This run uses the ASAP7 PDK with modified .lib files. The gates' delay, capacitance and power values were changed, so the results differ from those of the original ASAP7. The other PDK files (.lef, .gds, wire RC) are unchanged.

File: src/rtl/ahb_master_bridge.sv
// rtl/ahb_master_bridge.sv - single-outstanding valid/ready request to AHB-Lite master bridge
module ahb_master_bridge #(
    parameter logic [3:0] HPROT_VAL    = 4'b0011,
    parameter bit         ERR_ON_BADBE = 1'b1
) (
    input  logic        hclk,
    input  logic        hreset_n,
    input  logic        req_valid,
    output logic        req_ready,
    input  logic        req_write,
    input  logic [31:0] req_addr,
    input  logic [31:0] req_wdata,
    input  logic [3:0]  req_be,
    output logic        rsp_valid,
    output logic [31:0] rsp_rdata,
    output logic        rsp_err,
    output logic [1:0]  htrans,
    output logic        hwrite,
    output logic [2:0]  hsize,
    output logic [2:0]  hburst,
    output logic [3:0]  hprot,
    output logic [31:0] haddr,
    output logic [31:0] hwdata,
    input  logic        hready,
    input  logic [31:0] hrdata,
    input  logic [1:0]  hresp
);

    typedef enum logic [1:0] {S_IDLE, S_ADDR, S_DATA, S_RESP} state_t;

    state_t      state;
    state_t      state_nxt;
    logic        accept;
    logic        be_legal;
    logic [2:0]  be_size;
    logic [1:0]  be_lo;
    logic        unused_addr_lo;

    assign unused_addr_lo = ^req_addr[1:0];
    assign accept         = req_valid & req_ready;
    assign hburst         = 3'b000;
    assign hprot          = HPROT_VAL;

    // Only naturally aligned byte, halfword and word lane patterns map to one AHB transfer.
    always_comb begin
        be_legal = 1'b1;
        be_size  = 3'd0;
        be_lo    = 2'b00;
        case (req_be)
            4'b0001: begin be_size = 3'd0; be_lo = 2'b00; end
            4'b0010: begin be_size = 3'd0; be_lo = 2'b01; end
            4'b0100: begin be_size = 3'd0; be_lo = 2'b10; end
            4'b1000: begin be_size = 3'd0; be_lo = 2'b11; end
            4'b0011: begin be_size = 3'd1; be_lo = 2'b00; end
            4'b1100: begin be_size = 3'd1; be_lo = 2'b10; end
            4'b1111: begin be_size = 3'd2; be_lo = 2'b00; end
            default: be_legal = 1'b0;
        endcase
    end

    always_ff @(posedge hclk) begin
        if (!hreset_n) begin
            state <= S_IDLE;
        end else begin
            state <= state_nxt;
        end
    end

    always_comb begin
        state_nxt = state;
        case (state)
            S_IDLE: if (accept) state_nxt = be_legal ? S_ADDR : S_RESP;
            S_ADDR: if (hready) state_nxt = S_DATA;
            S_DATA: if (hready) state_nxt = S_RESP;
            S_RESP: state_nxt = S_IDLE;
            default: state_nxt = S_IDLE;
        endcase
    end

    always_comb begin
        req_ready = (state == S_IDLE);
        rsp_valid = (state == S_RESP);
        htrans    = (state == S_ADDR) ? 2'b10 : 2'b00;
    end

    always_ff @(posedge hclk) begin
        if (!hreset_n) begin
            hwrite    <= 1'b0;
            hsize     <= 3'd0;
            haddr     <= 32'd0;
            hwdata    <= 32'd0;
            rsp_rdata <= 32'd0;
            rsp_err   <= 1'b0;
        end else begin
            if (accept && be_legal) begin
                hwrite <= req_write;
                hsize  <= be_size;
                haddr  <= {req_addr[31:2], be_lo};
                hwdata <= req_wdata;
            end
            if (accept && !be_legal) begin
                rsp_err <= ERR_ON_BADBE;
            end
            // hresp is only meaningful on the completing cycle; any nonzero code counts as ERROR.
            if (state == S_DATA && hready) begin
                if (!hwrite) begin
                    rsp_rdata <= hrdata;
                end
                rsp_err <= (hresp != 2'b00);
            end
        end
    end

endmodule

File: config.mk
export PLATFORM = asap7
export DESIGN_NAME = ahb_master_bridge
export DESIGN_NICKNAME = d
export VERILOG_FILES = /design/src/rtl/ahb_master_bridge.sv
export SDC_FILE = /design/constraint.sdc
export NUM_CORES = 1
export LEC_CHECK = 0
export BUFFER_PORTS_ARGS = -buffer_cell BUFx4_ASAP7_75t_R
export CAP_MARGIN = 20
export CORE_MARGIN = 1
export CORE_UTILIZATION = 40
export CORNER = TC
export CTS_CLUSTER_SIZE = 14
export DETAILED_ROUTE_END_ITERATION = 7
export PLACE_DENSITY = 0.7
export REMOVE_ABC_BUFFERS = 1
export SKIP_CTS_REPAIR_TIMING = 1
export SLEW_MARGIN = 15
export SYNTH_ARGS = -nofsm -noshare
export SYNTH_HDL_FRONTEND = slang
export SYNTH_SLANG_ARGS = --single-unit
export TC_NLDM_LIB_FILES = /design/modified/asap7sc7p5t_AO_RVT_TT_nldm_211120.lib /design/modified/asap7sc7p5t_INVBUF_RVT_TT_nldm_220122.lib /design/modified/asap7sc7p5t_OA_RVT_TT_nldm_211120.lib /design/modified/asap7sc7p5t_SIMPLE_RVT_TT_nldm_211120.lib /design/modified/asap7sc7p5t_SEQ_RVT_TT_nldm_220123.lib
File: constraint.sdc
# times in ps, capacitances in fF
create_clock -name hclk -period 180 [get_ports hclk]
set_input_delay 18 -clock hclk [delete_from_list [all_inputs] [get_ports hclk]]
set_output_delay 18 -clock hclk [all_outputs]
set_load 5 [all_outputs]
File: asap7_excerpts/config.mk
# Excerpt of asap7/config.mk
# The design's config.mk overrides what is set with ?=.
export DONT_USE_CELLS          = *x1p*_ASAP7* *xp*_ASAP7*
export DONT_USE_CELLS          += SDF* ICG*
export PLACE_DENSITY ?= 0.60
export MIN_ROUTING_LAYER       ?= M2
export MIN_CLK_ROUTING_LAYER   ?= M4
export MAX_ROUTING_LAYER       ?= M7
File: asap7_excerpts/tech.lef
# Excerpt of asap7/lef/asap7_tech_1x_201209.lef
LAYER M1
  TYPE ROUTING ;
  DIRECTION VERTICAL ;
  PITCH 0.036 ;
  WIDTH 0.018 ;
END M1
LAYER M2
  TYPE ROUTING ;
  DIRECTION HORIZONTAL ;
  WIDTH 0.018 ;
  PITCH 0.045 0.036 ;
END M2
LAYER M3
  TYPE ROUTING ;
  DIRECTION VERTICAL ;
  PITCH 0.036 ;
  WIDTH 0.018 ;
END M3
LAYER M4
  TYPE ROUTING ;
  DIRECTION HORIZONTAL ;
  PITCH 0.048 ;
  WIDTH 0.024 ;
END M4
LAYER M5
  TYPE ROUTING ;
  DIRECTION VERTICAL ;
  PITCH 0.048 ;
  WIDTH 0.024 ;
END M5
LAYER M6
  TYPE ROUTING ;
  DIRECTION HORIZONTAL ;
  PITCH 0.064 ;
  WIDTH 0.032 ;
END M6
LAYER M7
  TYPE ROUTING ;
  DIRECTION VERTICAL ;
  PITCH 0.064 ;
  WIDTH 0.032 ;
  TYPE ROUTING ;
  DIRECTION VERTICAL ;
END M7
# Excerpt of asap7/lef/asap7sc7p5t_28_R_1x_220121a.lef
SITE asap7sc7p5t
  CLASS CORE ;
  SIZE 0.054 BY 0.270 ;
END asap7sc7p5t
File: asap7_excerpts/setRC.tcl
# Excerpt of asap7/setRC.tcl
# Resistance in kohm and capacitance in fF, per um of wire. Final timing uses extracted values instead.
set_layer_rc -layer M2 -resistance 4.62311E-02 -capacitance 1.84542E-01
set_layer_rc -layer M3 -resistance 3.63251E-02 -capacitance 1.53955E-01
set_layer_rc -layer M4 -resistance 2.03083E-02 -capacitance 1.89434E-01
set_layer_rc -layer M5 -resistance 1.93005E-02 -capacitance 1.71593E-01
set_layer_rc -layer M6 -resistance 1.18619E-02 -capacitance 1.76146E-01
set_layer_rc -layer M7 -resistance 1.25311E-02 -capacitance 1.47030E-01
set_wire_rc -signal -resistance 3.23151E-02 -capacitance 1.73323E-01
set_wire_rc -clock -resistance 5.13971E-02 -capacitance 1.44549E-01
File: asap7_excerpts/modified/cells.lib
/* modified .lib (not the original values) */
/* An excerpt, not the whole library; the values are the modified ones that the flow read. Cells:
   for some kinds of gate, the type with the most total area after synthesis of the first run. Some
   cells of the worst setup path after synthesis of the first run are included. Some of that path's
   arcs have their delay table, with only the index points near the path's slews and loads. Of an
   arc's conditions, only those that set its delay on the path are kept. The other tables are
   samples, cut to their first index points. All files have the units and conditions of the first.
   Other cells, attributes and tables are omitted. */
/* /design/modified/asap7sc7p5t_AO_RVT_TT_nldm_211120.lib (modified) */
library (asap7sc7p5t_AO_RVT_TT_nldm_211120) {
  delay_model : table_lookup;
  capacitive_load_unit (1,ff);
  leakage_power_unit : "1pW";
  time_unit : "1ps";
  voltage_unit : "1V";
  nom_voltage : 0.7;
  lu_table_template (delay_template_7x7_x1) {
    variable_1 : input_net_transition;
    variable_2 : total_output_net_capacitance;
  }
  cell (AO21x1_ASAP7_75t_R) {
    area : 0.08748;
    leakage_power () {
      value : 220.826;
    }
    pin (Y) {
      direction : output;
      function : "(A1 * A2) + (B)";
      max_capacitance : 46.08;
    }
    pin (A1) {
      direction : input;
      capacitance : 0.628308;
      rise_capacitance : 0.628308;
      fall_capacitance : 0.618651;
    }
    pin (A2) {
      direction : input;
      capacitance : 0.644123;
      rise_capacitance : 0.644123;
      fall_capacitance : 0.643659;
    }
    pin (B) {
      direction : input;
      capacitance : 0.644933;
      rise_capacitance : 0.637896;
      fall_capacitance : 0.644933;
    }
  }
  cell (AO31x2_ASAP7_75t_R) {
    area : 0.23328;
    pin (Y) {
      direction : output;
      function : "(A1 * A2 * A3) + (B)";
      max_capacitance : 92.16;
      timing () {
        related_pin : "B";
        timing_sense : positive_unate;
        timing_type : combinational;
        when : "(A1 * A2 * !A3)";
        cell_rise (delay_template_7x7_x1) {
          index_1 ("10, 20");
          index_2 ("1.44, 2.88, 5.76");
          values ( \
            "11.8472, 13.7489, 16.9339", \
            "13.4194, 15.3397, 18.5608" \
          );
        }
      }
    }
    pin (A1) {
      direction : input;
      capacitance : 1.25154;
      rise_capacitance : 1.23789;
      fall_capacitance : 1.25154;
    }
    pin (A2) {
      direction : input;
      capacitance : 1.16496;
      rise_capacitance : 1.16496;
      fall_capacitance : 1.16276;
    }
    pin (A3) {
      direction : input;
      capacitance : 1.15333;
      rise_capacitance : 1.15333;
      fall_capacitance : 1.15013;
    }
    pin (B) {
      direction : input;
      capacitance : 1.03031;
      rise_capacitance : 1.03031;
      fall_capacitance : 1.02892;
    }
  }
}
/* /design/modified/asap7sc7p5t_INVBUF_RVT_TT_nldm_220122.lib (modified) */
library (asap7sc7p5t_INVBUF_RVT_TT_nldm_211120) {
  lu_table_template (delay_template_7x7_x1) {
    variable_1 : input_net_transition;
    variable_2 : total_output_net_capacitance;
  }
  cell (BUFx2_ASAP7_75t_R) {
    area : 0.0729;
    leakage_power () {
      value : 294.68;
    }
    pin (Y) {
      direction : output;
      function : "A";
      max_capacitance : 92.16;
    }
    pin (A) {
      direction : input;
      capacitance : 0.55565;
      rise_capacitance : 0.55565;
      fall_capacitance : 0.555599;
    }
  }
  cell (BUFx6f_ASAP7_75t_R) {
    area : 0.1458;
    pin (Y) {
      direction : output;
      function : "A";
      max_capacitance : 184.32;
      timing () {
        related_pin : "A";
        timing_sense : positive_unate;
        timing_type : combinational;
        cell_rise (delay_template_7x7_x1) {
          index_1 ("10, 20");
          index_2 ("5.76, 11.52");
          values ( \
            "15.2575, 18.7069", \
            "17.9271, 21.3622" \
          );
        }
      }
    }
    pin (A) {
      direction : input;
      capacitance : 1.25098;
      rise_capacitance : 1.24976;
      fall_capacitance : 1.25098;
    }
  }
  cell (INVx1_ASAP7_75t_R) {
    area : 0.04374;
    leakage_power () {
      value : 108.457;
    }
    pin (Y) {
      direction : output;
      function : "!A";
      max_capacitance : 46.08;
      timing () {
        related_pin : "A";
        timing_sense : negative_unate;
        timing_type : combinational;
        cell_rise (delay_template_7x7_x1) {
          index_1 ("5, 10, 20");
          index_2 ("0.72, 1.44");
          values ( \
            "3.93708, 5.60951", \
            "4.95864, 6.62106", \
            "6.60812, 8.7031" \
          );
        }
      }
    }
    pin (A) {
      direction : input;
      capacitance : 0.768711;
      rise_capacitance : 0.768711;
      fall_capacitance : 0.768362;
    }
  }
}
/* /design/modified/asap7sc7p5t_OA_RVT_TT_nldm_211120.lib (modified) */
library (asap7sc7p5t_OA_RVT_TT_nldm_211120) {
  lu_table_template (delay_template_7x7_x1) {
    variable_1 : input_net_transition;
    variable_2 : total_output_net_capacitance;
  }
  power_lut_template (power_template_7x7_x1) {
    variable_1 : input_transition_time;
    variable_2 : total_output_net_capacitance;
  }
  cell (OA211x2_ASAP7_75t_R) {
    area : 0.11664;
    leakage_power () {
      value : 283.618;
    }
    pin (Y) {
      direction : output;
      function : "(A1 * B * C) + (A2 * B * C)";
      max_capacitance : 92.16;
      timing () {
        related_pin : "B";
        timing_sense : positive_unate;
        timing_type : combinational;
        when : "(A1 * A2 * C)";
        cell_fall (delay_template_7x7_x1) {
          index_1 ("5, 10, 20");
          index_2 ("1.44, 2.88");
          values ( \
            "25.6157, 28.5423", \
            "26.8898, 29.841", \
            "29.2991, 32.2361" \
          );
        }
      }
      internal_power () {
        related_pin : "C";
        when : "(!A1 * A2 * B)";
        rise_power (power_template_7x7_x1) {
          index_1 ("5, 10");
          index_2 ("1.44, 2.88");
          values ( \
            "0.158732, 0.163946", \
            "0.15707, 0.162401" \
          );
        }
      }
    }
    pin (A1) {
      direction : input;
      capacitance : 0.47833;
      rise_capacitance : 0.473461;
      fall_capacitance : 0.47833;
    }
    pin (A2) {
      direction : input;
      capacitance : 0.50657;
      rise_capacitance : 0.506318;
      fall_capacitance : 0.50657;
    }
    pin (B) {
      direction : input;
      capacitance : 0.385936;
      rise_capacitance : 0.385936;
      fall_capacitance : 0.379798;
    }
    pin (C) {
      direction : input;
      capacitance : 0.396365;
      rise_capacitance : 0.396365;
      fall_capacitance : 0.387939;
    }
  }
}
/* /design/modified/asap7sc7p5t_SIMPLE_RVT_TT_nldm_211120.lib (modified) */
library (asap7sc7p5t_SIMPLE_RVT_TT_nldm_211120) {
  lu_table_template (delay_template_7x7_x1) {
    variable_1 : input_net_transition;
    variable_2 : total_output_net_capacitance;
  }
  power_lut_template (power_template_7x7_x1) {
    variable_1 : input_transition_time;
    variable_2 : total_output_net_capacitance;
  }
  cell (AND2x2_ASAP7_75t_R) {
    area : 0.08748;
    pin (Y) {
      direction : output;
      function : "(A * B)";
      max_capacitance : 92.16;
      timing () {
        related_pin : "A";
        timing_sense : positive_unate;
        timing_type : combinational;
        cell_fall (delay_template_7x7_x1) {
          index_1 ("10, 20, 40");
          index_2 ("5.76, 11.52");
          values ( \
            "22.0425, 29.2015", \
            "24.6802, 31.7944", \
            "29.6311, 36.7597" \
          );
        }
      }
    }
    pin (A) {
      direction : input;
      capacitance : 0.473659;
      rise_capacitance : 0.473659;
      fall_capacitance : 0.460701;
    }
    pin (B) {
      direction : input;
      capacitance : 0.515796;
      rise_capacitance : 0.515504;
      fall_capacitance : 0.515796;
    }
  }
  cell (AND3x1_ASAP7_75t_R) {
    area : 0.08748;
    leakage_power () {
      value : 134.011;
    }
    pin (Y) {
      direction : output;
      function : "(A * B * C)";
      max_capacitance : 46.08;
    }
    pin (A) {
      direction : input;
      capacitance : 0.57796;
      rise_capacitance : 0.57732;
      fall_capacitance : 0.57796;
    }
    pin (B) {
      direction : input;
      capacitance : 0.541955;
      rise_capacitance : 0.541955;
      fall_capacitance : 0.530279;
    }
    pin (C) {
      direction : input;
      capacitance : 0.541244;
      rise_capacitance : 0.541244;
      fall_capacitance : 0.528491;
    }
  }
  cell (NAND2x1_ASAP7_75t_R) {
    area : 0.08748;
    leakage_power () {
      value : 187.945;
    }
    pin (Y) {
      direction : output;
      function : "(!A) + (!B)";
      max_capacitance : 46.08;
      timing () {
        related_pin : "B";
        timing_sense : negative_unate;
        timing_type : combinational;
        cell_fall (delay_template_7x7_x1) {
          index_1 ("10, 20");
          index_2 ("0.72, 1.44");
          values ( \
            "6.43355, 8.11686", \
            "8.07048, 10.356" \
          );
        }
      }
      internal_power () {
        related_pin : "B";
        rise_power (power_template_7x7_x1) {
          index_1 ("5, 10, 20");
          index_2 ("0.72, 1.44");
          values ( \
            "0.248186, 0.258058", \
            "0.238422, 0.246157", \
            "0.228763, 0.234648" \
          );
        }
      }
    }
    pin (A) {
      direction : input;
      capacitance : 0.841656;
      rise_capacitance : 0.841656;
      fall_capacitance : 0.810875;
    }
    pin (B) {
      direction : input;
      capacitance : 0.841781;
      rise_capacitance : 0.840517;
      fall_capacitance : 0.841781;
    }
  }
  cell (NOR2x1_ASAP7_75t_R) {
    area : 0.08748;
    leakage_power () {
      value : 200.233;
    }
    pin (Y) {
      direction : output;
      function : "(!A * !B)";
      max_capacitance : 46.08;
      timing () {
        related_pin : "A";
        timing_sense : negative_unate;
        timing_type : combinational;
        cell_rise (delay_template_7x7_x1) {
          index_1 ("5, 10");
          index_2 ("0.72, 1.44, 2.88");
          values ( \
            "4.84299, 6.30702, 9.19117", \
            "5.62759, 7.10318, 10.0023" \
          );
        }
      }
    }
    pin (A) {
      direction : input;
      capacitance : 0.971319;
      rise_capacitance : 0.934831;
      fall_capacitance : 0.971319;
    }
    pin (B) {
      direction : input;
      capacitance : 0.986665;
      rise_capacitance : 0.986665;
      fall_capacitance : 0.984269;
    }
  }
  cell (OR3x1_ASAP7_75t_R) {
    area : 0.08748;
    leakage_power () {
      value : 172.876;
    }
    pin (Y) {
      direction : output;
      function : "(A) + (B) + (C)";
      max_capacitance : 46.08;
      timing () {
        related_pin : "A";
        timing_sense : positive_unate;
        timing_type : combinational;
        cell_rise (delay_template_7x7_x1) {
          index_1 ("5, 10");
          index_2 ("0.72, 1.44");
          values ( \
            "12.2403, 15.0558", \
            "13.782, 16.5921" \
          );
        }
      }
    }
    pin (A) {
      direction : input;
      capacitance : 0.544188;
      rise_capacitance : 0.544188;
      fall_capacitance : 0.542259;
    }
    pin (B) {
      direction : input;
      capacitance : 0.508817;
      rise_capacitance : 0.498404;
      fall_capacitance : 0.508817;
    }
    pin (C) {
      direction : input;
      capacitance : 0.50908;
      rise_capacitance : 0.497695;
      fall_capacitance : 0.50908;
    }
  }
  cell (TIEHIx1_ASAP7_75t_R) {
    area : 0.04374;
    leakage_power () {
      value : 2.21839;
    }
    pin (H) {
      direction : output;
      function : "1";
    }
  }
  cell (XNOR2x2_ASAP7_75t_R) {
    area : 0.16038;
    leakage_power () {
      value : 515.651;
    }
    pin (Y) {
      direction : output;
      function : "(A * B) + (!A * !B)";
      max_capacitance : 92.16;
      timing () {
        related_pin : "A";
        timing_sense : positive_unate;
        timing_type : combinational;
        when : "B";
        cell_rise (delay_template_7x7_x1) {
          index_1 ("5, 10");
          index_2 ("1.44, 2.88");
          values ( \
            "14.5237, 16.9748", \
            "15.2894, 17.7402" \
          );
        }
      }
    }
    pin (A) {
      direction : input;
      capacitance : 1.04074;
      rise_capacitance : 1.03618;
      fall_capacitance : 1.04074;
    }
    pin (B) {
      direction : input;
      capacitance : 1.00617;
      rise_capacitance : 1.00617;
      fall_capacitance : 0.894274;
    }
  }
}
/* /design/modified/asap7sc7p5t_SEQ_RVT_TT_nldm_220123.lib (modified) */
library (asap7sc7p5t_SEQ_RVT_TT_nldm_220123) {
  lu_table_template (delay_template_7x7) {
    variable_1 : input_net_transition;
    variable_2 : total_output_net_capacitance;
  }
  power_lut_template (passive_power_template_7x1) {
    variable_1 : input_transition_time;
  }
  cell (DFFHQNx1_ASAP7_75t_R) {
    area : 0.2916;
    leakage_power () {
      value : 346.903;
    }
    pin (QN) {
      direction : output;
      function : "IQN";
      max_capacitance : 46.08;
      timing () {
        related_pin : "CLK";
        timing_sense : non_unate;
        timing_type : rising_edge;
        cell_fall (delay_template_7x7) {
          index_1 ("5, 10, 20");
          index_2 ("1.44, 2.88, 5.76, 11.52");
          values ( \
            "29.3649, 34.188, 41.3953, 53.3616", \
            "30.3726, 35.1962, 42.4037, 54.3671", \
            "32.2709, 37.0935, 44.3028, 56.2703" \
          );
        }
      }
    }
    pin (CLK) {
      direction : input;
      capacitance : 0.569683;
      rise_capacitance : 0.56936;
      fall_capacitance : 0.569683;
      internal_power () {
        when : "(!D * !QN)";
        fall_power (passive_power_template_7x1) {
          index_1 ("5, 10");
          values ( \
            "0.568099, 0.564701" \
          );
        }
      }
    }
    pin (D) {
      direction : input;
      capacitance : 0.670586;
      rise_capacitance : 0.670586;
      fall_capacitance : 0.666847;
    }
    ff (IQN,IQNN) {
      clocked_on : "CLK";
      next_state : "!D";
    }
  }
}
Results with the modified .lib:
### Use of the excerpt's cells after synthesis of the first run

Instances and area:

| cell | count | area (µm²) |
|---|---|---|
| DFFHQNx1 | 102 | 29.743 |
| OA211x2 | 95 | 11.081 |
| NAND2x1 | 68 | 5.949 |
| INVx1 | 105 | 4.593 |
| AO21x1 | 33 | 2.887 |
| BUFx2 | 36 | 2.624 |
| AND3x1 | 7 | 0.612 |
| BUFx6f | 3 | 0.437 |
| AND2x2 | 4 | 0.350 |
| NOR2x1 | 4 | 0.350 |
| OR3x1 | 3 | 0.262 |
| AO31x2 | 1 | 0.233 |
| XNOR2x2 | 1 | 0.160 |
| TIEHIx1 | 1 | 0.044 |
| other types (9) | 19 | 1.910 |
| total | 482 | 61.236 |

### Slew, load and delay along the worst setup path after synthesis of the first run

No wires, ideal clock.

| launch | value |
|---|---|
| path type | register to register |
| clock arrival at the launching flip-flop | 0.0 ps |

Arc by arc:

| cell | pins | transitions | input slew (ps) | load (fF) | cell delay (ps) | arrival at the output (ps) |
|---|---|---|---|---|---|---|
| DFFHQNx1 | CLK->QN | rise->fall | 0.0 | 4.29 | 36.7 | 36.7 |
| AND2x2 | A->Y | fall->fall | 25.4 | 6.43 | 26.9 | 63.6 |
| NAND2x1 | B->Y | fall->rise | 19.1 | 1.97 | 14.7 | 78.3 |
| AO31x2 | B->Y | rise->rise | 18.8 | 4.03 | 16.4 | 94.7 |
| BUFx6f | A->Y | rise->rise | 11.6 | 7.47 | 16.7 | 111.4 |
| BUFx6f | A->Y | rise->rise | 12.4 | 8.41 | 17.5 | 128.9 |
| NAND2x1 | B->Y | rise->fall | 13.5 | 0.38 | 6.1 | 135.0 |
| OA211x2 | B->Y | fall->fall | 6.2 | 0.67 | 24.4 | 159.3 |

| at the end point | value |
|---|---|
| arrival time | 159.3 ps |
| required time | 176.5 ps |
| slack | 17.2 ps |

Results with the modified .lib:
==> run_results.csv, run 1 <==
group,metric,value,unit
finish,antenna_cells,0,
drt,first_pass_iters,3,
global_routing,grt_use_total,8.48,%
drt,drc,0,
floorplanning,die_w,14.4,µm
timing,hold_slack,6.02,ps
synth,syn_area_per_cell,0.127,µm²
place,place_ws,8.73,ps
power_and_ir_drop,p_leak,186,nW
floorplanning,die_y,14.4,µm
cts,cts_tree,"built",
cts,cts_inserted_buffers,9,
finish,drive_above_1_share,56.9,%
place,gp_congestion,0.564,
power_and_ir_drop,p_int,0.00109,W
place,dp_cells,761,
timing,rsz0062_at_grt,"false",
critical_path,cpMaxStageDelayCell,"DFFHQNx1",
drt,ant_nets,0,
cts,clockBufferDepth,2,
global_routing,grt_max_degree,35,
synth,synth_warnings,1,
critical_path,crit_path_start_kind,"flop",
timing,final-hold-violation-count,0,
timing,finClkSkew,3.94,ps
critical_path,arrival,154,ps
run_status,status,"complete, no violations",
critical_path,crit_path_cell_trace,"BUFx3, INVx1, AND2x2, BUFx4",
drt,route.m4.wl,190,µm
timing,timing.fmax,5810,MHz
job,drv_cap,0,
power_and_ir_drop,p_clk_share,22.3,%
finish,final_common_cell,"BUFx4",
drt,wl_per_cell,1.75,µm
place,dp_hpwl,1100,µm
timing,fin_crit,172,ps
drt,wl_m3,670,µm
timing,finalSetupViolations,0,
global_routing,grt_overflow,0,
synth,async_reset_ff_share,0,%
finish,final_cell_count_no_fill,881,
cts,clock_latency,54,ps
power_and_ir_drop,powerDensity,17600,mW/mm²
critical_path,crit_path_end_kind,"primary output",
timing,max_slew_margin,80.7,%
drt,num_vias,5362,
synth,synth_cells,482,
drt,viasPerCell,6.09,
drt,drtIter0Drc,130,
power_and_ir_drop,power_frac_seq,47.4,%
critical_path,critical-path-top-delay-family,"buffers and inverters",
synth,seq_area_frac_synth,48.6,%
cts,htree_levels,3,
global_routing,grt_pass1_wl,2290,µm
critical_path,cp_data_required_time,162,ps
critical_path,cp_num_buf_inv,3,
floorplanning,rows,45,
timing,fin_crit_sh,95.7,%
drt,m2_length,586,µm
cts,clock_sinks,102,
critical_path,cp_slowest_stage_delay,33,ps
floorplanning,dieArea,207,µm²
power_and_ir_drop,pwr-share-comb,30.3,%
floorplanning,core-area,150,µm²
power_and_ir_drop,ir_worst_vdd,4780,µV
cts,clkTransAtPathRegs,28,ps
synth,synth.distinct_cells,23,
place,io_buffers,207,
synth,syn_area,61.2,µm²
global_routing,grt_pass1_vias,4820,
power_and_ir_drop,power_switching,0.000542,W
critical_path,critPathKind,"reg2out",
timing,slew_viol_final,0,
floorplanning,ios,219,
critical_path,worstPathMaxFanout,5,
power_and_ir_drop,power,0.00163,W
finish,syn2layout_area_growth,51.9,%
worst_hold_path,hp-class,"in2reg",
cts,cts-root-buf,"BUFx4",
timing,setup_ws,7.75,ps
finish,utilization,62.2,%
timing,worst_pin_slew,61.6,ps
finish,final_cell_mix,"BUFx4 (217), INVx1 (105), BUFx2 (104)",
drt,wl,1540,µm
floorplanning,start_util,40.9,%
power_and_ir_drop,p_sw_share,33.2,%
synth,ys_ff_latch,102,
synth,ys.flop_type,"DFFHQNx1",
finish,nNetsFinal,893,
==> sequential cells by signal (all words and copies together) (netlist names) <==
signal / cells
rsp_err: 1
state: 2
hwdata: 32
rsp_rdata: 32
hwrite: 1
hsize: 2
haddr: 32
==> Yosys cell counts (4+ instances only) <==
master      n  area (µm²)
NOR2x1      4       0.350
BUFx3       6       0.525
AO21x1     33        2.89
NAND2x1    68        5.95
OA211x2    95        11.1
INVx1     105        4.59
DFFHQNx1  102        29.7
AND3x1      7       0.612
AND2x2      4       0.350
BUFx2      36        2.62
==> final cells by class <==
type | instances | area (µm²)
multi-input cells | 228 | 23.2
flip-flops and latches | 102 | 29.7
well taps | 90 | 2.62
tie cells | 9 | 0.394
clock inverters | 6 | 0.452
fillers | 719 | 56.6
clock buffers | 10 | 1.02
inverters | 105 | 4.59
repair buffers | 331 | 31.0
==> per-stage QoR <==
step                      cell area (µm²)  TNS, ps
after floorplan                      58.0    -5257
after global placement               83.9        0
after detailed placement             83.9        0
after CTS                            85.4    -7.29
after global routing                 93.0        0
final                                93.0        0
==> worst paths after layout <==
path	startpoint	slack [ps]	cells after the start	end
max	state[0]	8	4	htrans[1]
min	req_wdata[16]	6	3	hwdata[16]
max reg2reg	state[1]	11	6	haddr[5]
min reg2reg	hsize[0]	40	2	hsize[0]
==> per-layer routing <==
layer / track usage, % / vias to the layer above / part of all wire, %
M1: - / 2153 / -
M2: 17.9 / 2696 / 38
M3: 14.4 / 395 / 43
M4: 5.90 / 114 / 12
M5: 4.03 / 4 / 6.2
M6: 0 / 0 / 0.065
M7: 0 / - / 0
==> cells by family after synthesis <==
group                  after synthesis  synth area share, %
buffers and inverters              150                 13.4
AO/OA/AOI/OAI                      136                 24.5
flip-flops                         102                 48.6
AND/OR/NAND/NOR                     91                 13.1
other                                2                0.143
XOR/XNOR                             1                0.262
==> power by group through the flow <==
| stage | clock network, W | registers, W | logic (W) |
|---|---|---|---|
| floorplan | 0 | 0.000807 | 0.000279 |
| global placement | 0 | 0.000803 | 0.000456 |
| detailed placement | 0 | 0.000804 | 0.000459 |
| CTS | 0.000370 | 0.000776 | 0.000461 |
| global route | 0.000388 | 0.000779 | 0.000516 |
| finish | 0.000364 | 0.000776 | 0.000495 |
==> worst register-to-register path: cells and delay by family, from the launching register on <==
family / cells / stage delay (ps)
AOI/OAI and AO/OA: 2 / 54
buffers and inverters: 1 / 32
DFF: 1 / 37
and+or+nand+nor: 3 / 43
Power figures use the tool's default switching activity.
==> inputs of run 2 (changes only) <==
--- a/config.mk
+++ b/config.mk
@@ -13,9 +13,9 @@
 export CTS_CLUSTER_SIZE = 14
 export DETAILED_ROUTE_END_ITERATION = 7
 export PLACE_DENSITY = 0.7
+export RECOVER_POWER = 100
 export REMOVE_ABC_BUFFERS = 1
 export SKIP_CTS_REPAIR_TIMING = 1
-export SLEW_MARGIN = 15
 export SYNTH_ARGS = -nofsm -noshare
 export SYNTH_HDL_FRONTEND = slang
 export SYNTH_SLANG_ARGS = --single-unit
Results with the modified .lib:
==> run_results.csv, run 2 (synthesized netlist as in run 1, its figures left out) <==
group,metric,value,unit
timing,timing.fmax,5790,MHz
floorplanning,die_y,14.4,µm
floorplanning,die_w,14.4,µm
drt,first_pass_iters,3,
cts,cts_inserted_buffers,9,
run_status,status,"complete, no violations",
drt,wl,1550,µm
critical_path,arrival,225,ps
critical_path,crit_path_start_kind,"flop",
drt,ant_nets,0,
timing,worst_pin_slew,87.4,ps
power_and_ir_drop,p_leak,184,nW
timing,rsz0062_at_grt,"false",
place,dp_hpwl,1100,µm
drt,route.m4.wl,194,µm
power_and_ir_drop,powerDensity,17600,mW/mm²
drt,wl_per_cell,1.75,µm
finish,nNetsFinal,893,
finish,utilization,62.0,%
drt,drtIter0Drc,114,
timing,fin_crit_sh,96.0,%
drt,num_vias,5398,
global_routing,grt_pass1_vias,4820,
floorplanning,ios,219,
timing,hold_slack,5.93,ps
critical_path,worstPathMaxFanout,19,
drt,m2_length,585,µm
critical_path,critPathKind,"reg2reg",
drt,wl_m3,671,µm
timing,finalSetupViolations,0,
job,drv_cap,0,
critical_path,cp_data_required_time,232,ps
drt,viasPerCell,6.13,
finish,final_cell_count_no_fill,881,
global_routing,grt_pass1_wl,2290,µm
place,io_buffers,207,
cts,clockBufferDepth,2,
finish,final_common_cell,"BUFx4",
finish,syn2layout_area_growth,51.5,%
place,place_area,83.9,µm²
global_routing,grt_use_total,8.48,%
floorplanning,start_util,40.9,%
floorplanning,dieArea,207,µm²
finish,drive_above_1_share,56.9,%
global_routing,grt_overflow,0,
cts,clkTransAtPathRegs,28,ps
finish,largestRegisters,"haddr x32, hwdata x32, rsp_rdata x32",
cts,clock_sinks,102,
finish,finalInstanceArea,92.7,µm²
cts,cts_tree,"built",
drt,routed.top_layer,"M5",
timing,slew_viol_final,0,
worst_hold_path,hp-class,"in2reg",
timing,finClkSkew,3.98,ps
finish,final_cell_mix,"BUFx4 (217), BUFx2 (112), INVx1 (105)",
global_routing,grt_max_degree,35,
place,gp_congestion,0.564,
cts,cts-root-buf,"BUFx4",
finish,fill_cells,726,
timing,fin_crit,173,ps
place,dp_cells,761,
floorplanning,rows,45,
finish,antenna_cells,0,
critical_path,crit_path_end_kind,"flop",
floorplanning,core-area,150,µm²
drt,drc,0,
power_and_ir_drop,ir_worst_vdd,4770,µV
timing,max_slew_margin,72.7,%
timing,final-hold-violation-count,0,
cts,htree_levels,3,
cts,clock_latency,54,ps
==> run 2: changes by cell type in the layout (fill, tap and decap cells not counted) <==
cell    previous run  this run
BUFx6f             9         6
BUFx2            104       112
BUFx3             11         6
==> run 2: layer usage <==
metal	vias up	track usage, %
M1	2153	-
M2	2723	17.9
M3	406	14.4
M4	116	5.90
M5	0	4.03
M6	0	0
M7	-	0
==> run 2: stage by stage <==
stage	setup WS, ps	power [W]	setup TNS (ps)
4_1_cts	-7.29	0.00161	-7.29
6_report	7.25	0.00163	0
5_1_grt	1.01	0.00168	0
2_1_floorplan	-66.7	0.00109	-5257
3_3_place_gp	10.5	0.00126	0
3_5_place_dp	8.73	0.00126	0
==> run 2: worst max-delay path: stages (launching register included) <==
cell and delay, ps:
DFFHQNx1 36, AND2x2 20, NAND2x1 12, AO31x2 27, BUFx3 35, NAND2x1 10
OA211x2 26
==> run 2: where the power goes <==
part           internal (W)  leakage [nW]  total, W  switching, W
Clock              0.000103          3.61  0.000364      0.000261
Sequential         0.000744          34.3  0.000776     0.0000319
Combinational      0.000244           146  0.000492      0.000248
Total               0.00109           184   0.00163      0.000541
==> run 2: path summary, 6_finish.rpt <==
path                 start          to  slack (ps)  depth (start not counted)
max               state[1]   haddr[30]           7                          6
min          req_wdata[16]  hwdata[16]           6                          3
max reg2reg       state[1]   haddr[30]           7                          6
min reg2reg       hsize[0]    hsize[0]          40                          2
==> run 2: layout make-up <==
cell class                      count  area (µm²)  area share, %
Timing Repair Buffer              331        30.7           33.1
Sequential cell                   102        29.7           32.1
Multi-Input combinational cell    228        23.2           25.0
Inverter                          105        4.59           4.95
Tap cell                           90        2.62           2.83
Clock buffer                       10        1.02           1.10
Clock inverter                      6       0.452          0.487
Tie cell                            9       0.394          0.424
==> inputs of run 3 (changes only) <==
--- a/config.mk
+++ b/config.mk
@@ -14,7 +14,7 @@
 export DETAILED_ROUTE_END_ITERATION = 7
 export PLACE_DENSITY = 0.7
 export RECOVER_POWER = 100
-export REMOVE_ABC_BUFFERS = 1
+export SETUP_SLACK_MARGIN = 10.0
 export SKIP_CTS_REPAIR_TIMING = 1
 export SYNTH_ARGS = -nofsm -noshare
 export SYNTH_HDL_FRONTEND = slang
Results with the modified .lib:
==> run_results.csv, run 3 (synthesized netlist as in run 1, its figures left out) <==
group,metric,value,unit
timing,finalSetupViolations,0,
critical_path,critPathKind,"reg2reg",
cts,clock_sinks,102,
finish,final_common_cell,"BUFx4",
power_and_ir_drop,p_leak,183,nW
finish,fill_cells,754,
floorplanning,dieArea,207,µm²
global_routing,grt_pass1_wl,2290,µm
critical_path,cp_num_buf_inv,3,
critical_path,worstPathMaxFanout,32,
critical_path,cp_slowest_stage_delay,32,ps
timing,fin_crit,167,ps
timing,finClkSkew,3.82,ps
drt,wl,1540,µm
critical_path,crit_path_cell_trace,"BUFx2, INVx1, AND3x1, NAND2x1, BUFx4f, OA211x2",
cts,cts_tree,"built",
timing,totalNegativeSetupSlack,0,ps
floorplanning,start_util,40.9,%
timing,fin_crit_sh,92.7,%
critical_path,cpMaxStageDelayCell,"DFFHQNx1",
timing,slew_viol_final,0,
finish,syn2layout_area_growth,51.1,%
cts,cts_inserted_buffers,9,
run_status,status,"complete, no violations",
place,io_buffers,207,
finish,nNetsFinal,888,
drt,viasPerCell,6.04,
timing,timing.fmax,5990,MHz
timing,final-hold-violation-count,0,
finish,final_cell_mix,"BUFx4 (217), BUFx2 (109), INVx1 (104)",
place,dp_cells,756,
cts,clock_latency,54,ps
finish,final_cell_count_no_fill,876,
critical_path,critical-path-top-delay-family,"buffers and inverters",
timing,worst_pin_slew,61.4,ps
power_and_ir_drop,ir_worst_vdd,5280,µV
worst_hold_path,hp-class,"in2reg",
global_routing,grt_use_total,8.49,%
job,drv_cap,0,
critical_path,crit_path_end_kind,"flop",
finish,antenna_cells,0,
critical_path,cp_data_required_time,230,ps
floorplanning,rows,45,
timing,max_slew_margin,80.8,%
drt,wl_per_cell,1.76,µm
drt,num_vias,5294,
finish,drive_above_1_share,56.7,%
power_and_ir_drop,powerDensity,17600,mW/mm²
finish,largestRegisters,"haddr x32, hwdata x32, rsp_rdata x32",
place,gp_congestion,0.577,
floorplanning,core-area,150,µm²
drt,drtIter0Drc,129,
floorplanning,die_y,14.4,µm
critical_path,crit_path_start_kind,"flop",
place,dp_hpwl,1100,µm
drt,first_pass_iters,4,
cts,cts-root-buf,"BUFx4",
global_routing,grt_max_degree,37,
floorplanning,die_w,14.4,µm
cts,clkTransAtPathRegs,26,ps
floorplanning,ios,219,
cts,htree_levels,3,
drt,drc,0,
global_routing,grt_overflow,0,
timing,rsz0062_at_grt,"true",
cts,clockBufferDepth,2,
power_and_ir_drop,power,0.00163,W
critical_path,arrival,217,ps
global_routing,grt_pass1_vias,4755,
drt,ant_nets,0,
run 3: cell count changes in the layout (fill, tap and decap cells not counted):
cell / before / now
BUFx4f: 0 / 5
BUFx2: 112 / 109
BUFx3: 6 / 3
INVx4: 3 / 0
BUFx6f: 6 / 4
BUFx10: 0 / 1
INVx1: 105 / 104
INVx3: 1 / 2
run 3: layout make-up:
type	instances	area [µm²]	share of cell area (%)
Timing Repair Buffer	326	30.4	32.8
Inverter	105	4.61	4.98
Tie cell	9	0.394	0.425
Tap cell	90	2.62	2.84
Sequential cell	102	29.7	32.1
Multi-Input combinational cell	228	23.2	25.1
Clock buffer	13	1.37	1.48
Clock inverter	3	0.204	0.221
run 3: tightest hold or removal path, stage by stage:
cell	delay, ps
BUFx4	18
OR4x1	14
BUFx2	14
AOI21x1	4
run 3: final timing paths:
check	startpoint	to	slack, ps	cells after the start
worst max-delay path	state[1]	rsp_rdata[8]	13	6
worst max register to register	state[1]	rsp_rdata[8]	13	6
worst min-delay path	req_be[0]	haddr[0]	5	4
worst min register to register	haddr[0]	haddr[0]	39	3
run 3: metrics by stage:
| step | cell area (µm²) | setup slack [ps] | hold WS, ps | utilization, % |
|---|---|---|---|---|
| after floorplan | 61.5 | 17.2 | 20.2 | - |
| after global placement | 83.5 | 9.82 | 39.2 | 55.8 |
| after detailed placement | 83.5 | 7.87 | 39.5 | 55.8 |
| after CTS | 85.1 | 4.87 | -17.9 | 56.9 |
| after global routing | 92.5 | 5.50 | 1.39 | 61.9 |
| final | 92.5 | 13.1 | 4.62 | 61.9 |
run 3: power by group:
group          internal, W  switching, W
sequential        0.000744     0.0000316
clock             0.000118      0.000245
combinational     0.000243      0.000248
run 3: layer usage:
| metal | part of all wire (%) | routed length [µm] | vias up | global-route usage (%) |
|---|---|---|---|---|
| M1 | - | - | 2143 | - |
| M2 | 36 | 562 | 2677 | 17.3 |
| M3 | 44 | 683 | 353 | 14.8 |
| M4 | 12 | 189 | 121 | 5.22 |
| M5 | 6.9 | 107 | 0 | 5.00 |
| M6 | 0 | 0 | 0 | 0 |
| M7 | 0 | 0 | - | 0 |
